`src/rtl/mem_arbiter.sv`:
```
// Round-robin arbiter between the instruction-fetch and load/store ports in front of
// the shared memory. It expands each burst code into per-word beats with an incrementing address.
module mem_arbiter #(
  parameter int DATA_WIDTH = 32,
  parameter int ADDR_WIDTH = 32
) (
  input  logic                  clock,
  input  logic                  reset,
  input  logic                  if_req,
  input  logic [ADDR_WIDTH-1:0] if_addr,
  input  logic [1:0]            if_size,
  output logic                  if_grant,
  output logic [DATA_WIDTH-1:0] if_rdata,
  output logic                  if_rvalid,
  output logic                  if_done,
  input  logic                  d_req,
  input  logic                  d_rw,
  input  logic [ADDR_WIDTH-1:0] d_addr,
  input  logic [1:0]            d_size,
  input  logic [DATA_WIDTH-1:0] d_wdata,
  output logic                  d_wready,
  output logic                  d_grant,
  output logic [DATA_WIDTH-1:0] d_rdata,
  output logic                  d_rvalid,
  output logic                  d_done,
  output logic [ADDR_WIDTH-1:0] mem_address,
  output logic [DATA_WIDTH-1:0] mem_data_in,
  output logic [1:0]            mem_access_size,
  output logic                  mem_rw,
  output logic                  mem_enable,
  input  logic                  mem_busy,
  input  logic [DATA_WIDTH-1:0] mem_data_out
);

  typedef enum logic [1:0] {S_IDLE, S_BURST, S_DRAIN} state_t;
  localparam logic OWN_IF = 1'b0;
  localparam logic OWN_D  = 1'b1;
  localparam logic [ADDR_WIDTH-1:0] WORD_MASK = {{(ADDR_WIDTH-2){1'b1}}, 2'b00};

  state_t                r_state, w_state_next;
  logic                  r_owner, r_last_grant, r_rw, r_rd_pend;
  logic [1:0]            r_size;
  logic [3:0]            r_beat;
  logic [ADDR_WIDTH-1:0] r_base;

  logic       w_grant_if, w_grant_d, w_accept, w_burst, w_drain;
  logic [3:0] w_last_idx;

  // Round-robin: a tie goes to whichever port was not granted last.
  always_comb begin
    w_grant_if = 1'b0;
    w_grant_d  = 1'b0;
    if (r_state == S_IDLE && !reset) begin
      if (if_req && d_req) begin
        if (r_last_grant == OWN_D) w_grant_if = 1'b1;
        else                       w_grant_d  = 1'b1;
      end else if (if_req) begin
        w_grant_if = 1'b1;
      end else if (d_req) begin
        w_grant_d = 1'b1;
      end
    end
  end

  always_comb begin
    w_last_idx = 4'd0;
    case (r_size)
      2'b00:   w_last_idx = 4'd0;
      2'b01:   w_last_idx = 4'd3;
      2'b10:   w_last_idx = 4'd7;
      default: w_last_idx = 4'd15;
    endcase
  end

  assign w_burst  = (r_state == S_BURST);
  assign w_drain  = (r_state == S_DRAIN);
  assign w_accept = w_burst && !mem_busy;

  always_comb begin
    w_state_next = r_state;
    case (r_state)
      S_IDLE:  if (w_grant_if || w_grant_d) w_state_next = S_BURST;
      S_BURST: if (w_accept && r_beat == w_last_idx) w_state_next = S_DRAIN;
      S_DRAIN: w_state_next = S_IDLE;
      default: w_state_next = S_IDLE;
    endcase
  end

  always_ff @(posedge clock) begin
    if (reset) begin
      r_state      <= S_IDLE;
      r_last_grant <= OWN_D;
      r_owner      <= OWN_IF;
      r_beat       <= 4'd0;
      r_base       <= '0;
      r_size       <= 2'b00;
      r_rw         <= 1'b0;
      r_rd_pend    <= 1'b0;
    end else begin
      r_state   <= w_state_next;
      r_rd_pend <= w_accept && r_rw;
      if (w_grant_if || w_grant_d) begin
        r_owner      <= w_grant_d ? OWN_D : OWN_IF;
        r_last_grant <= w_grant_d ? OWN_D : OWN_IF;
        r_base       <= (w_grant_d ? d_addr : if_addr) & WORD_MASK;
        r_size       <= w_grant_d ? d_size : if_size;
        r_rw         <= w_grant_d ? d_rw : 1'b1;
        r_beat       <= 4'd0;
      end else if (w_accept) begin
        r_beat <= r_beat + 4'd1;
      end
    end
  end

  assign if_grant        = w_grant_if;
  assign d_grant         = w_grant_d;
  assign mem_enable      = w_burst;
  assign mem_rw          = w_burst && r_rw;
  assign mem_access_size = w_burst ? r_size : 2'b00;
  // Address wraps naturally at 2^ADDR_WIDTH.
  assign mem_address     = w_burst ? (r_base + {{(ADDR_WIDTH-6){1'b0}}, r_beat, 2'b00}) : '0;
  assign mem_data_in     = (w_burst && !r_rw) ? d_wdata : '0;
  assign d_wready        = w_accept && !r_rw && (r_owner == OWN_D);

  // Read data arrives the cycle after the beat is accepted; the final one lines up with done.
  assign if_rvalid = r_rd_pend && (r_owner == OWN_IF);
  assign d_rvalid  = r_rd_pend && (r_owner == OWN_D);
  assign if_rdata  = if_rvalid ? mem_data_out : '0;
  assign d_rdata   = d_rvalid ? mem_data_out : '0;
  assign if_done   = w_drain && (r_owner == OWN_IF);
  assign d_done    = w_drain && (r_owner == OWN_D);

endmodule

```
`config.mk`:
```
export PLATFORM = ihp-sg13g2
export DESIGN_NAME = mem_arbiter
export DESIGN_NICKNAME = d
export VERILOG_FILES = /design/src/rtl/mem_arbiter.sv
export SDC_FILE = /design/constraint.sdc
export NUM_CORES = 1
export LEC_CHECK = 0
export ABC_AREA = 1
export BUFFER_PORTS_ARGS = -buffer_cell sg13g2_buf_2
export CAP_MARGIN = 15
export CELL_PAD_IN_SITES_DETAIL_PLACEMENT = 1
export CELL_PAD_IN_SITES_GLOBAL_PLACEMENT = 1
export CORE_UTILIZATION = 29
export CTS_CLUSTER_SIZE = 8
export DETAILED_ROUTE_END_ITERATION = 7
export GPL_TIMING_DRIVEN = 0
export PLACE_DENSITY = 0.94
export SYNTH_ARGS = -nofsm -noshare
export SYNTH_HDL_FRONTEND = slang
export SYNTH_SLANG_ARGS = --single-unit
export TNS_END_PERCENT = 30
```
`constraint.sdc`:
```
create_clock -name clock -period 2.7 [get_ports clock]
set_clock_uncertainty 0.15 [all_clocks]
set_input_delay 0.27 -clock clock [delete_from_list [all_inputs] [get_ports clock]]
set_output_delay 0.27 -clock clock [all_outputs]
set_load 0.05 [all_outputs]
```
==> summary.md, run 1 <==
| Metric | Value |
|---|---|
| Status | complete, no violations |
| Storage element area | 2060 um^2 |
| Initial Util | 0.298 |
| FF+latch count, synth | 42 |
| Antenna viol nets, final | 0 |
| Sw frac | 0.342 |
| Num rows | 37 |
| HP Class | in2reg |
| Part of the cycle the worst path needs | 0.996 |
| Multi-input gate area | 3220 um^2 |
| Pre-Repair DR Iteration Count | 4 |
| Port bufs | 270 |
| Worst-path fanout max | 6 |
| Max Root-Sink Buffers | 2 |
| Critical Path Start | r_beat[1] |
| I/O pin count | around 280 |
| Sequential share of power | 0.454 |
| # DRC | 0 |
| DP Worst Slack | ~0.035 ns |
| CTS Buf Count | 9 |
| Die width | 178 um |
| CTS root buf | buf_8 |
| Number of global-route vias before repair | around 4500 |
| Worst Hold Launch | reset |
| Switching power | between 0.7 and 0.8 mW |
| Routed WL | approximately 25000 um |
| Simple-gate area share of the yosys netlist | 0.355 |
| Cell Pwr Density | 240 nW/um^2 |
| XOR/XNOR share of the synthesized area | 0.00732 |
| Cells after DPL | ~860 |
| Largest family of logic cells by synthesized area | simple AND/OR/NAND/NOR gates |
| CTS tree | done |
| Max Clock Freq | ~370 MHz |
| Setup-failing EPs final | 0 |
| Area share of the largest cell type after synthesis | 0.346 |
| Layout cell share with drive strength beyond 1 | 0.341 |
| Fin. Hold Viols | 0 |
| Tap cells | 0 |
| Routed wire per std cell | ~28 um |
| ANT cells | 0 |
| Overflow after GRT | 0 |
| Leakage power | between 600 and 700 nW |
| Largest net degree at the start of global routing | 9 |
| Fillers | 1616 |
| Core Util, Final | 0.477 |
| Syn Inst Count | between 500 and 600 |
| Commonest non-fill, non-tap cells in the layout | buf_2, nor2_1, buf_1 |
| Die area | about 32000 um^2 |
| Total of max-cap violations | 0 |
| Worst EP required | 2.28 ns |
| # nets final | roughly 1000 |
| Post-route setup slack | between 0.009 and 0.01 ns |
| Htree depth | 3 |
| Area leader, netlist | dfrbpq_1 |
| GP Congestion | around 0.58 |
| Starting DRT DRC Count | 253 |
| P_int | roughly 1.5 mW |
| Fin. max-slew vios | 0 |
| Clock Sinks | 42 |
| Mapped Area | 5950 um^2 |
| Max VDD drop | around 0.0022 V |
| Clock slew seen by the registers of the worst setup and hold paths | roughly 0.03 ns |
| Dpl hpwl | approximately 22000 um |
| Final setup TNS | 0 ns |
| Tmin final | roughly 2.7 ns |
| Vias per cell | just under 5 |
| Fin cells | between 900 and 1000 |
| Yosys warns | 1 |
| Total track usage | 0.0996 |
| Post-Syn Area per Cell | around 11 um^2 |
| R2R Path Start | r_state[0] |
| Area growth syn-to-layout | 59.9% |
| Combinational share of power | 0.361 |
| Register area share after synthesis | 0.346 |
| Worst rel slew slack | 0.898 |
| Multiplexer area fraction after synthesis | 0 |
| Top post-synthesis cells by area | dfrbpq_1, nor2_1, o21ai_1, inv_1, nor2b_1 |
| Overall die height | about 180 um |
| Worst Setup Start Kind | register |
| Core Area | about 20000 um^2 |
| Slew @ Worst Pin | about 0.25 ns |
| Compound-gate portion of the synthesized area | 0.171 |
| CP Capture Type | output pin |
| Clock power frac | 0.186 |
| RSZ-0062 raised after global routing | yes |
| Worst Path Arrival | 2.27 ns |
| Antenna violations before repair | 0 |
| Distinct cells, synth | 25 |
| First-pass GRT wire length | 34800 um |
| Worst skew pair latency | around 0.17 ns |
| Via count | ~4400 |
| Commonest non-fill, non-tap cell in the layout | buf_2 |
| Pins over their fanout limit | 0 |
| WHS | 0.140 ns |
| Setup CP Type | reg2out |
==> flip-flops by register name (all words and copies together), names as in the netlist <==
signal / cells
r_owner: 1
r_beat: 4
r_rw: 1
r_last_grant: 1
r_size: 2
r_rd_pend: 1
r_base: 30
r_state: 2
==> critical path, cell delays in order (launching register included) <==
cell and delay [ns]:
dfrbpq_1 0.19, buf_8 0.08, nor2_2 0.03, o21ai_1 0.15, nand2_2 0.09, nand2_2 0.05
nand4_1 0.09, buf_4 0.11, nor3_2 0.12, nand4_1 0.15, buf_4 0.12, nor3_2 0.16
nand3_1 0.12, buf_4 0.10, nor3_2 0.10, buf_8 0.12, inv_8 0.02, nor2_2 0.08
nor2_2 0.05, nor2_2 0.07, buf_8 0.10
==> cell usage after synthesis (all sizes together) <==
master and instances:
tielo 1, and2 2, nor3 36, inv 77, xor2 2, nand2b 1, o21ai 61, nor2 124
dfrbpq 42, nand2 34, tiehi 1, nand4 4, nor2b 39, a21oi 23, a21o 20, buf 34
nand3 17, nor4 1, xnor2 1
==> cell families after synthesis <==
logic type,after synthesis
other cells,2
xor+xnor,3
buf+inv,111
simple gates,258
compound gates,104
flops,42
==> layer usage <==
layer   part of all wire  vias up  wire (um)  global-route usage
Metal5                 0        -          0                   0
Metal4             0.018        0        451            0.000569
Metal3              0.50       47      12500               0.171
Metal2              0.48     1915      11900               0.233
Metal1                 -     2395          -                   -
==> power groups by stage <==
stage	clock network, mW	registers, mW	logic, mW
6_report	0.423	1.03	0.823
4_1_cts	0.430	1.03	0.805
3_3_place_gp	0	1.04	0.758
5_1_grt	0.461	1.04	0.891
2_1_floorplan	0	1.02	0.501
3_5_place_dp	0	1.04	0.797
==> worst paths after layout <==
path                     endpoint  cells past startpoint  slack, ns
setup reg to reg        r_base[7]                      9       0.81
hold reg to reg         r_base[8]                      2       0.16
hold / removal          r_rd_pend                      2       0.14
setup / recovery  mem_address[28]                     20       0.01
==> repair_timing <==
action / 4_1_cts / 5_1_grt
setup buffers: 2 / 26
pin swaps: 2 / 11
hold buffers: 0 / 0
endpoints found under the setup margin: 7 / 8
resized for setup: 4 / 22
==> through the flow <==
stage / total power, mW / cell area [um^2]
finish: 2.28 / 9510
floorplan: 1.52 / 6250
detailed placement: 1.84 / 8890
global placement: 1.79 / 8700
global route: 2.39 / 9510
CTS: 2.27 / 9190
==> final cells by class <==
cell class                 instances  area share
sequential                        42       0.217
clock inverter                     6     0.00343
clock buffer                       9      0.0223
tie                               44      0.0336
inverter                          77      0.0456
multi-input combinational        365       0.339
timing repair buffer             324       0.309
buffer                            34      0.0300
Note: power is estimated with default switching activity, not from simulation.
==> run 2: changes to the inputs <==
- CORE_ASPECT_RATIO: unset -> 1.2
- CORE_UTILIZATION: 29 -> 32
- GPL_ROUTABILITY_DRIVEN: unset -> 0
- PLACE_DENSITY: 0.94 -> 0.95
- clock period: 2.7 -> 3.4 ns (I/O delays scaled with it)
==> summary.md, run 2 (synthesized netlist as in run 1, its figures left out) <==
| Metric | Value |
|---|---|
| Die area | 29400 um^2 (-7.4%) |
| Cell Pwr Density | 196 nW/um^2 (-18%) |
| Combinational share of power | 0.355 (-0.006) |
| Port bufs | 270 (unchanged) |
| Wire length on Metal4 | 390 um (-14%) |
| Regs by FF count | r_base x30, r_beat x4 |
| Slowest CP cell | dfrbpq_1 |
| Starting DRT DRC Count | 210 (-17%) |
| Pre-Repair DR Iteration Count | 4 (unchanged) |
| Initial Util | 0.326 (+0.0275) |
| Post-cts sizing count | 0 (-4) |
| Antenna violations before repair | 0 (unchanged) |
| Worst skew pair latency | 0.17 ns (about the same) |
| Delay of the slowest critical-path stage | 0.24 ns (+0.05 ns) |
| Area growth syn-to-layout | 53.6% |
| Sequential share of power | 0.458 (+0.004) |
| Setup CP Type | reg2out |
| Hold path depth | 2 (unchanged) |
| Worst EP required | 2.91 ns (+0.63 ns) |
| CP Capture Type | output pin |
| Max reg flops | 30 (unchanged) |
| Length of routed Metal3 wiring | 12000 um (-4.4%) |
| Fin. max-slew vios | 0 (unchanged) |
| Num rows | 39 (+5.4%) |
| Overall Power | 1.79 mW (-21%) |
| Wl on Metal2 | 12300 um (+3.7%) |
| Post-route setup slack | 0.509 ns (+0.500 ns) |
| Routed wire per std cell | 28.3 um (+2.5%) |
| Worst r2r path cells | 9 (unchanged) |
| Part of the cycle the worst path needs | 0.850 |
| Pins over their fanout limit | 0 (unchanged) |
| DP Worst Slack | 0.704 ns (+0.668 ns) |
| Total track usage | 0.111 (+0.0117) |
| Antenna viol nets, final | 0 (unchanged) |
| Commonest non-fill, non-tap cells in the layout | buf_2, nor2_1, inv_1 |
| Sw frac | 0.343 (+0.00125) |
| Max Root-Sink Buffers | 2 (unchanged) |
| I/O pin count | 277 (unchanged) |
| Worst rel slew slack | 0.893 (-0.00494) |
| Clock Sinks | 42 (unchanged) |
| Total of max-cap violations | 0 (unchanged) |
| # nets final | 1007 (-2.7%) |
| Reg-to-reg endpoint | r_base[30] |
| Postcts setup bufs | 0 (-2) |
| Max VDD drop | 0.00363 V (+63%) |
| Setup-failing EPs final | 0 (unchanged) |
| Tap cells | 0 (unchanged) |
| Htree depth | 3 (unchanged) |
| Slew @ Worst Pin | 0.267 ns (+0.0124 ns) |
| Die width | 159 um (-11%) |
| Clock power frac | 0.187 (about the same) |
| First-pass GRT wire length | 35800 um (+2.7%) |
| Number of global-route vias before repair | 4541 (+0.11%) |
| Layout cell share with drive strength beyond 1 | 0.338 (-0.00282) |
| Routed WL | 24700 um (-0.68%) |
| Worst-path cell chain | nand2_2 -> o21ai_1 -> nand2_2 -> nand2_2 -> nand4_1 -> buf_4 -> nor3_2 -> nand4_1 -> buf_4 -> nor3_2 -> nand3_1 -> buf_4 -> nor3_2 -> nand2_1 -> a21oi_1 -> buf_2 |
| Commonest non-fill, non-tap cell in the layout | buf_2 |
| Highest Signal Layer | Metal4 |
| Max Clock Freq | 346 MHz |
| Worst Setup Start Kind | register |
| # DRC | 0 (unchanged) |
| Overflow after GRT | 0 (unchanged) |
| Worst reg-to-reg setup slack | 1.45 ns (+0.64 ns) |
| R2R Path Start | r_last_grant |
| Leakage power | 512 nW (-15%) |
| HP Class | reg2reg |
| Overall die height | 184 um (+3.4%) |
| WHS Endpoint | r_base[4] |
| Final setup TNS | 0 ns (unchanged) |
| Core Area | 18300 um^2 (-8.4%) |
| Dpl hpwl | 21900 um (+1.9%) |
| Worst Path Arrival | 2.40 ns (+0.13 ns) |
| Largest net degree at the start of global routing | 9 (unchanged) |
| Switching power | 0.614 mW (-21%) |
| Hold_buf cts | 0 (unchanged) |
| CTS root buf | buf_8 |
| Tmin final | approximately 2.9 ns |
| Worst-path fanout max | 6 (unchanged) |
| Most flop-heavy register | r_base |
| CTS Buf Count | 9 (unchanged) |
| Clock slew seen by the registers of the worst setup and hold paths | 0.03 ns (about the same) |
| Vias per cell | 4.98 (+2.9%) |
| Via count | 4346 (-0.25%) |
| P_int | 1.18 mW (-22%) |
| CTS tree | done |
| Status | complete, no violations |
| RSZ-0062 raised after global routing | no |
| ANT cells | 0 (unchanged) |
| Worst Hold Launch | r_base[4] |
| Fin. Hold Viols | 0 (unchanged) |
## run 2: stage by stage
step	cell area [um^2]	hold WS, ns	instances	util
3_3_place_gp	8700	0.149	832	0.477
2_1_floorplan	6250	0.133	562	-
5_1_grt	9140	0.178	873	0.500
3_5_place_dp	8890	0.155	858	0.487
4_1_cts	9140	0.164	873	0.500
6_report	9140	0.164	873	0.500
## run 2: cell type report
class	count	area [um^2]
Clock inverter	6	32.7
Buffer	34	285
Inverter	77	423
Multi-Input combinational cell	365	3170
Sequential cell	42	2060
Tie cell	44	319
Timing Repair Buffer	296	2640
Clock buffer	9	212
Fill cell	1518	9120
## run 2: worst max path at each step
| stage | start | to | slack [ns] | cells after the start |
|---|---|---|---|---|
| floorplan | r_beat[0] | mem_address[27] | 0.84 | 15 |
| detailed placement | r_beat[0] | mem_address[30] | 0.70 | 16 |
| global placement | r_beat[0] | mem_address[31] | 0.76 | 17 |
| finish | r_beat[0] | mem_address[30] | 0.51 | 16 |
| global route | r_beat[0] | mem_address[30] | 0.24 | 16 |
| CTS | r_beat[0] | mem_address[30] | 0.50 | 16 |
## run 2: power groups by stage
stage | registers, mW | logic (mW) | clock network (mW)
global route | 0.826 | 0.687 | 0.360
global placement | 0.822 | 0.599 | 0
CTS | 0.819 | 0.638 | 0.340
detailed placement | 0.825 | 0.633 | 0
floorplan | 0.813 | 0.398 | 0
finish | 0.820 | 0.636 | 0.335
## run 2: worst max-delay path, delay by kind of cell, from the launching register on
kind,cells,cell delay [ns]
AOI/OAI and AO/OA,2,0.32
buffers and inverters,4,0.51
DFF,1,0.24
and+or+nand+nor,10,1.13
## run 2: per-layer routing
| layer | vias to the layer above | track usage |
|---|---|---|
| Metal3 | 59 | 0.185 |
| Metal2 | 1954 | 0.268 |
| Metal5 | - | 0 |
| Metal4 | 0 | 0.00281 |
| Metal1 | 2333 | - |
==> run 3: changes to the inputs <==
- BUFFER_PORTS_ARGS: -buffer_cell sg13g2_buf_2 -> unset
- CORE_UTILIZATION: 32 -> 43
- DONT_BUFFER_PORTS: unset -> 1
- PLACE_DENSITY: 0.95 -> 0.94
- clock period: 3.4 -> 2.95 ns (I/O delays scaled with it)
==> summary.md, run 3 (synthesized netlist as in run 1, its figures left out) <==
| Metric | Value |
|---|---|
| Total of max-cap violations | 0 (unchanged) |
| Status | complete, but fails checks |
| First-pass GRT wire length | 28600 um (-20%) |
| Worst-path fanout max | 5 (-1) |
| CTS Buf Count | 9 (unchanged) |
| Die area | 23300 um^2 (-21%) |
| Core Area | 13400 um^2 (-27%) |
| Sequential share of power | 0.523 (+0.065) |
| Area growth syn-to-layout | 15.7% |
| Combinational share of power | 0.333 (-0.022) |
| Clock power frac | 0.144 (-0.043) |
| # nets final | 759 (-25%) |
| Overflow after GRT | 0 (unchanged) |
| WHS | 0.0559 ns (-0.108 ns) |
| Htree depth | 3 (unchanged) |
| P_int | 1.14 mW (-3.0%) |
| Failing checks | negative setup slack |
| HP Class | in2reg |
| Setup-failing EPs final | 2 (+2) |
| Leakage power | 347 nW (-32%) |
| Delay of the slowest critical-path stage | 0.30 ns (+0.06 ns) |
| Via count | 3771 (-13%) |
| Max Clock Freq | ~340 MHz |
| Worst Path Arrival | 2.53 ns (+0.13 ns) |
| Most flop-heavy register | r_base |
| Worst Setup Start Kind | register |
| Fin. max-slew vios | 0 (unchanged) |
| Worst skew pair latency | 0.23 ns (+0.06 ns) |
| Clock slew seen by the registers of the worst setup and hold paths | 0.05 ns (+0.02 ns) |
| Commonest non-fill, non-tap cell in the layout | nor2_1 |
| Dpl hpwl | 17800 um (-19%) |
| Vias per cell | 6.03 (+21%) |
| Overall die height | 164 um (-11%) |
| # DRC | 0 (unchanged) |
| Regs by FF count | r_base x30, r_beat x4 |
| Setup CP Type | reg2out |
| Slew @ Worst Pin | 0.764 ns (+0.497 ns) |
| Total track usage | 0.113 (+0.00140) |
| Max VDD drop | 0.00339 V (-6.6%) |
| Worst EP required | 2.51 ns (-0.40 ns) |
| Port bufs | 0 (-100%) |
| ANT cells | 0 (unchanged) |
| Max reg flops | 30 (unchanged) |
| Cell Pwr Density | 262 nW/um^2 (+34%) |
| Antenna violations before repair | 0 (unchanged) |
| Placed cell area | 6390 um^2 (-28%) |
| Max Root-Sink Buffers | 2 (unchanged) |
| Layout cell share with drive strength beyond 1 | 0.0688 (-0.269) |
| Initial Util | 0.446 (+0.120) |
| I/O pin count | 277 (unchanged) |
| Post-route setup slack | -0.0210 ns (-0.530 ns) |
| RSZ-0062 raised after global routing | yes |
| CTS root buf | buf_4 |
| Worst rel slew slack | 0.695 (-0.198) |
| Pins over their fanout limit | 0 (unchanged) |
| Switching power | 0.665 mW (+8.2%) |
| Worst-path cell chain | buf_8 -> nor2_2 -> o21ai_1 -> nand2_2 -> nand2_2 -> nand4_1 -> buf_4 -> nor3_2 -> nand4_1 -> buf_4 -> nor3_2 -> nand3_1 -> buf_4 -> nor3_1 -> nor2_1 -> nor3_2 |
| Tap cells | 0 (unchanged) |
| Cell area after layout | 6880 um^2 (-25%) |
| Final setup TNS | -0.0340 ns (-0.0340 ns) |
| Routed WL | 21200 um (-14%) |
| Antenna viol nets, final | 0 (unchanged) |
| Fin. Hold Viols | 0 (unchanged) |
| Crit-path leading delay family | simple AND/OR/NAND/NOR gates |
| Largest net degree at the start of global routing | 11 (+2) |
| Number of global-route vias before repair | 3537 (-22%) |
| CTS tree | done |
| Part of the cycle the worst path needs | 1.01 |
| Die width | 142 um (-11%) |
| Routed wire per std cell | 34.0 um (+20%) |
| Commonest non-fill, non-tap cells in the layout | nor2_1, inv_1, buf_1 |
| Clock Sinks | 42 (unchanged) |
| Sw frac | 0.368 (+0.0250) |
| Worst path bufs/invs | 4 (unchanged) |
| Num rows | 33 (-15%) |
| CP Capture Type | output pin |
| Starting DRT DRC Count | 255 (+21%) |
| Pre-Repair DR Iteration Count | 6 (+2) |
| Tmin final | approximately 3.0 ns |
| Slowest CP cell | nor3_2 |
run 3: layout make-up:
cell class,count,area [um^2]
Multi-Input combinational cell,365,3250
Timing Repair Buffer,48,374
Fill cell,1102,6470
Clock inverter,6,32.7
Buffer,34,285
Clock buffer,9,131
Sequential cell,42,2060
Inverter,77,426
Tie cell,44,319
run 3: metrics by stage:
stage | cells | total power [mW] | utilization | setup WS, ns
finish | 625 | 1.81 | 0.515 | -0.0210
detailed placement | 581 | 1.53 | 0.479 | -0.0133
floorplan | 562 | 1.40 | - | 0.434
global route | 625 | 1.89 | 0.515 | -0.251
global placement | 562 | 1.49 | 0.468 | 0.150
CTS | 597 | 1.79 | 0.496 | 0.00265
run 3: power by group through the flow:
stage	Combinational, mW	Clock, mW	Sequential, mW
4_1_cts	0.584	0.264	0.943
5_1_grt	0.649	0.288	0.951
3_3_place_gp	0.539	0	0.947
2_1_floorplan	0.459	0	0.937
6_report	0.602	0.261	0.944
3_5_place_dp	0.573	0	0.952
run 3: per-layer routing:
metal | wire length [um] | vias to the layer above | global-route usage
Metal5 | 45 | - | 0
Metal3 | 9610 | 134 | 0.168
Metal2 | 10600 | 1799 | 0.295
Metal1 | - | 1831 | -
Metal4 | 938 | 7 | 0.00158
run 3: timing repair:
item	4_1_cts	5_1_grt
setup endpoints to repair	9	11
pin swaps	2	15
endpoints found under the hold margin	2	0
hold buffers	1	0
setup buffers	0	21
resized for setup	9	9
run 3: final timing paths:
check / startpoint / endpoint / slack (ns) / cells past startpoint
min reg2reg: r_rw / r_rd_pend / 0.17 / 2
min: reset / r_rw / 0.06 / 3
max reg2reg: r_state[0] / r_base[6] / 0.90 / 9
max: r_beat[1] / mem_address[25] / -0.02 / 16
run 3: worst min-delay path, delay by kind of cell:
kind | cells | cell delay, ns
AOI/OAI and AO/OA | 2 | 0.07
buffers and inverters | 1 | 0.04
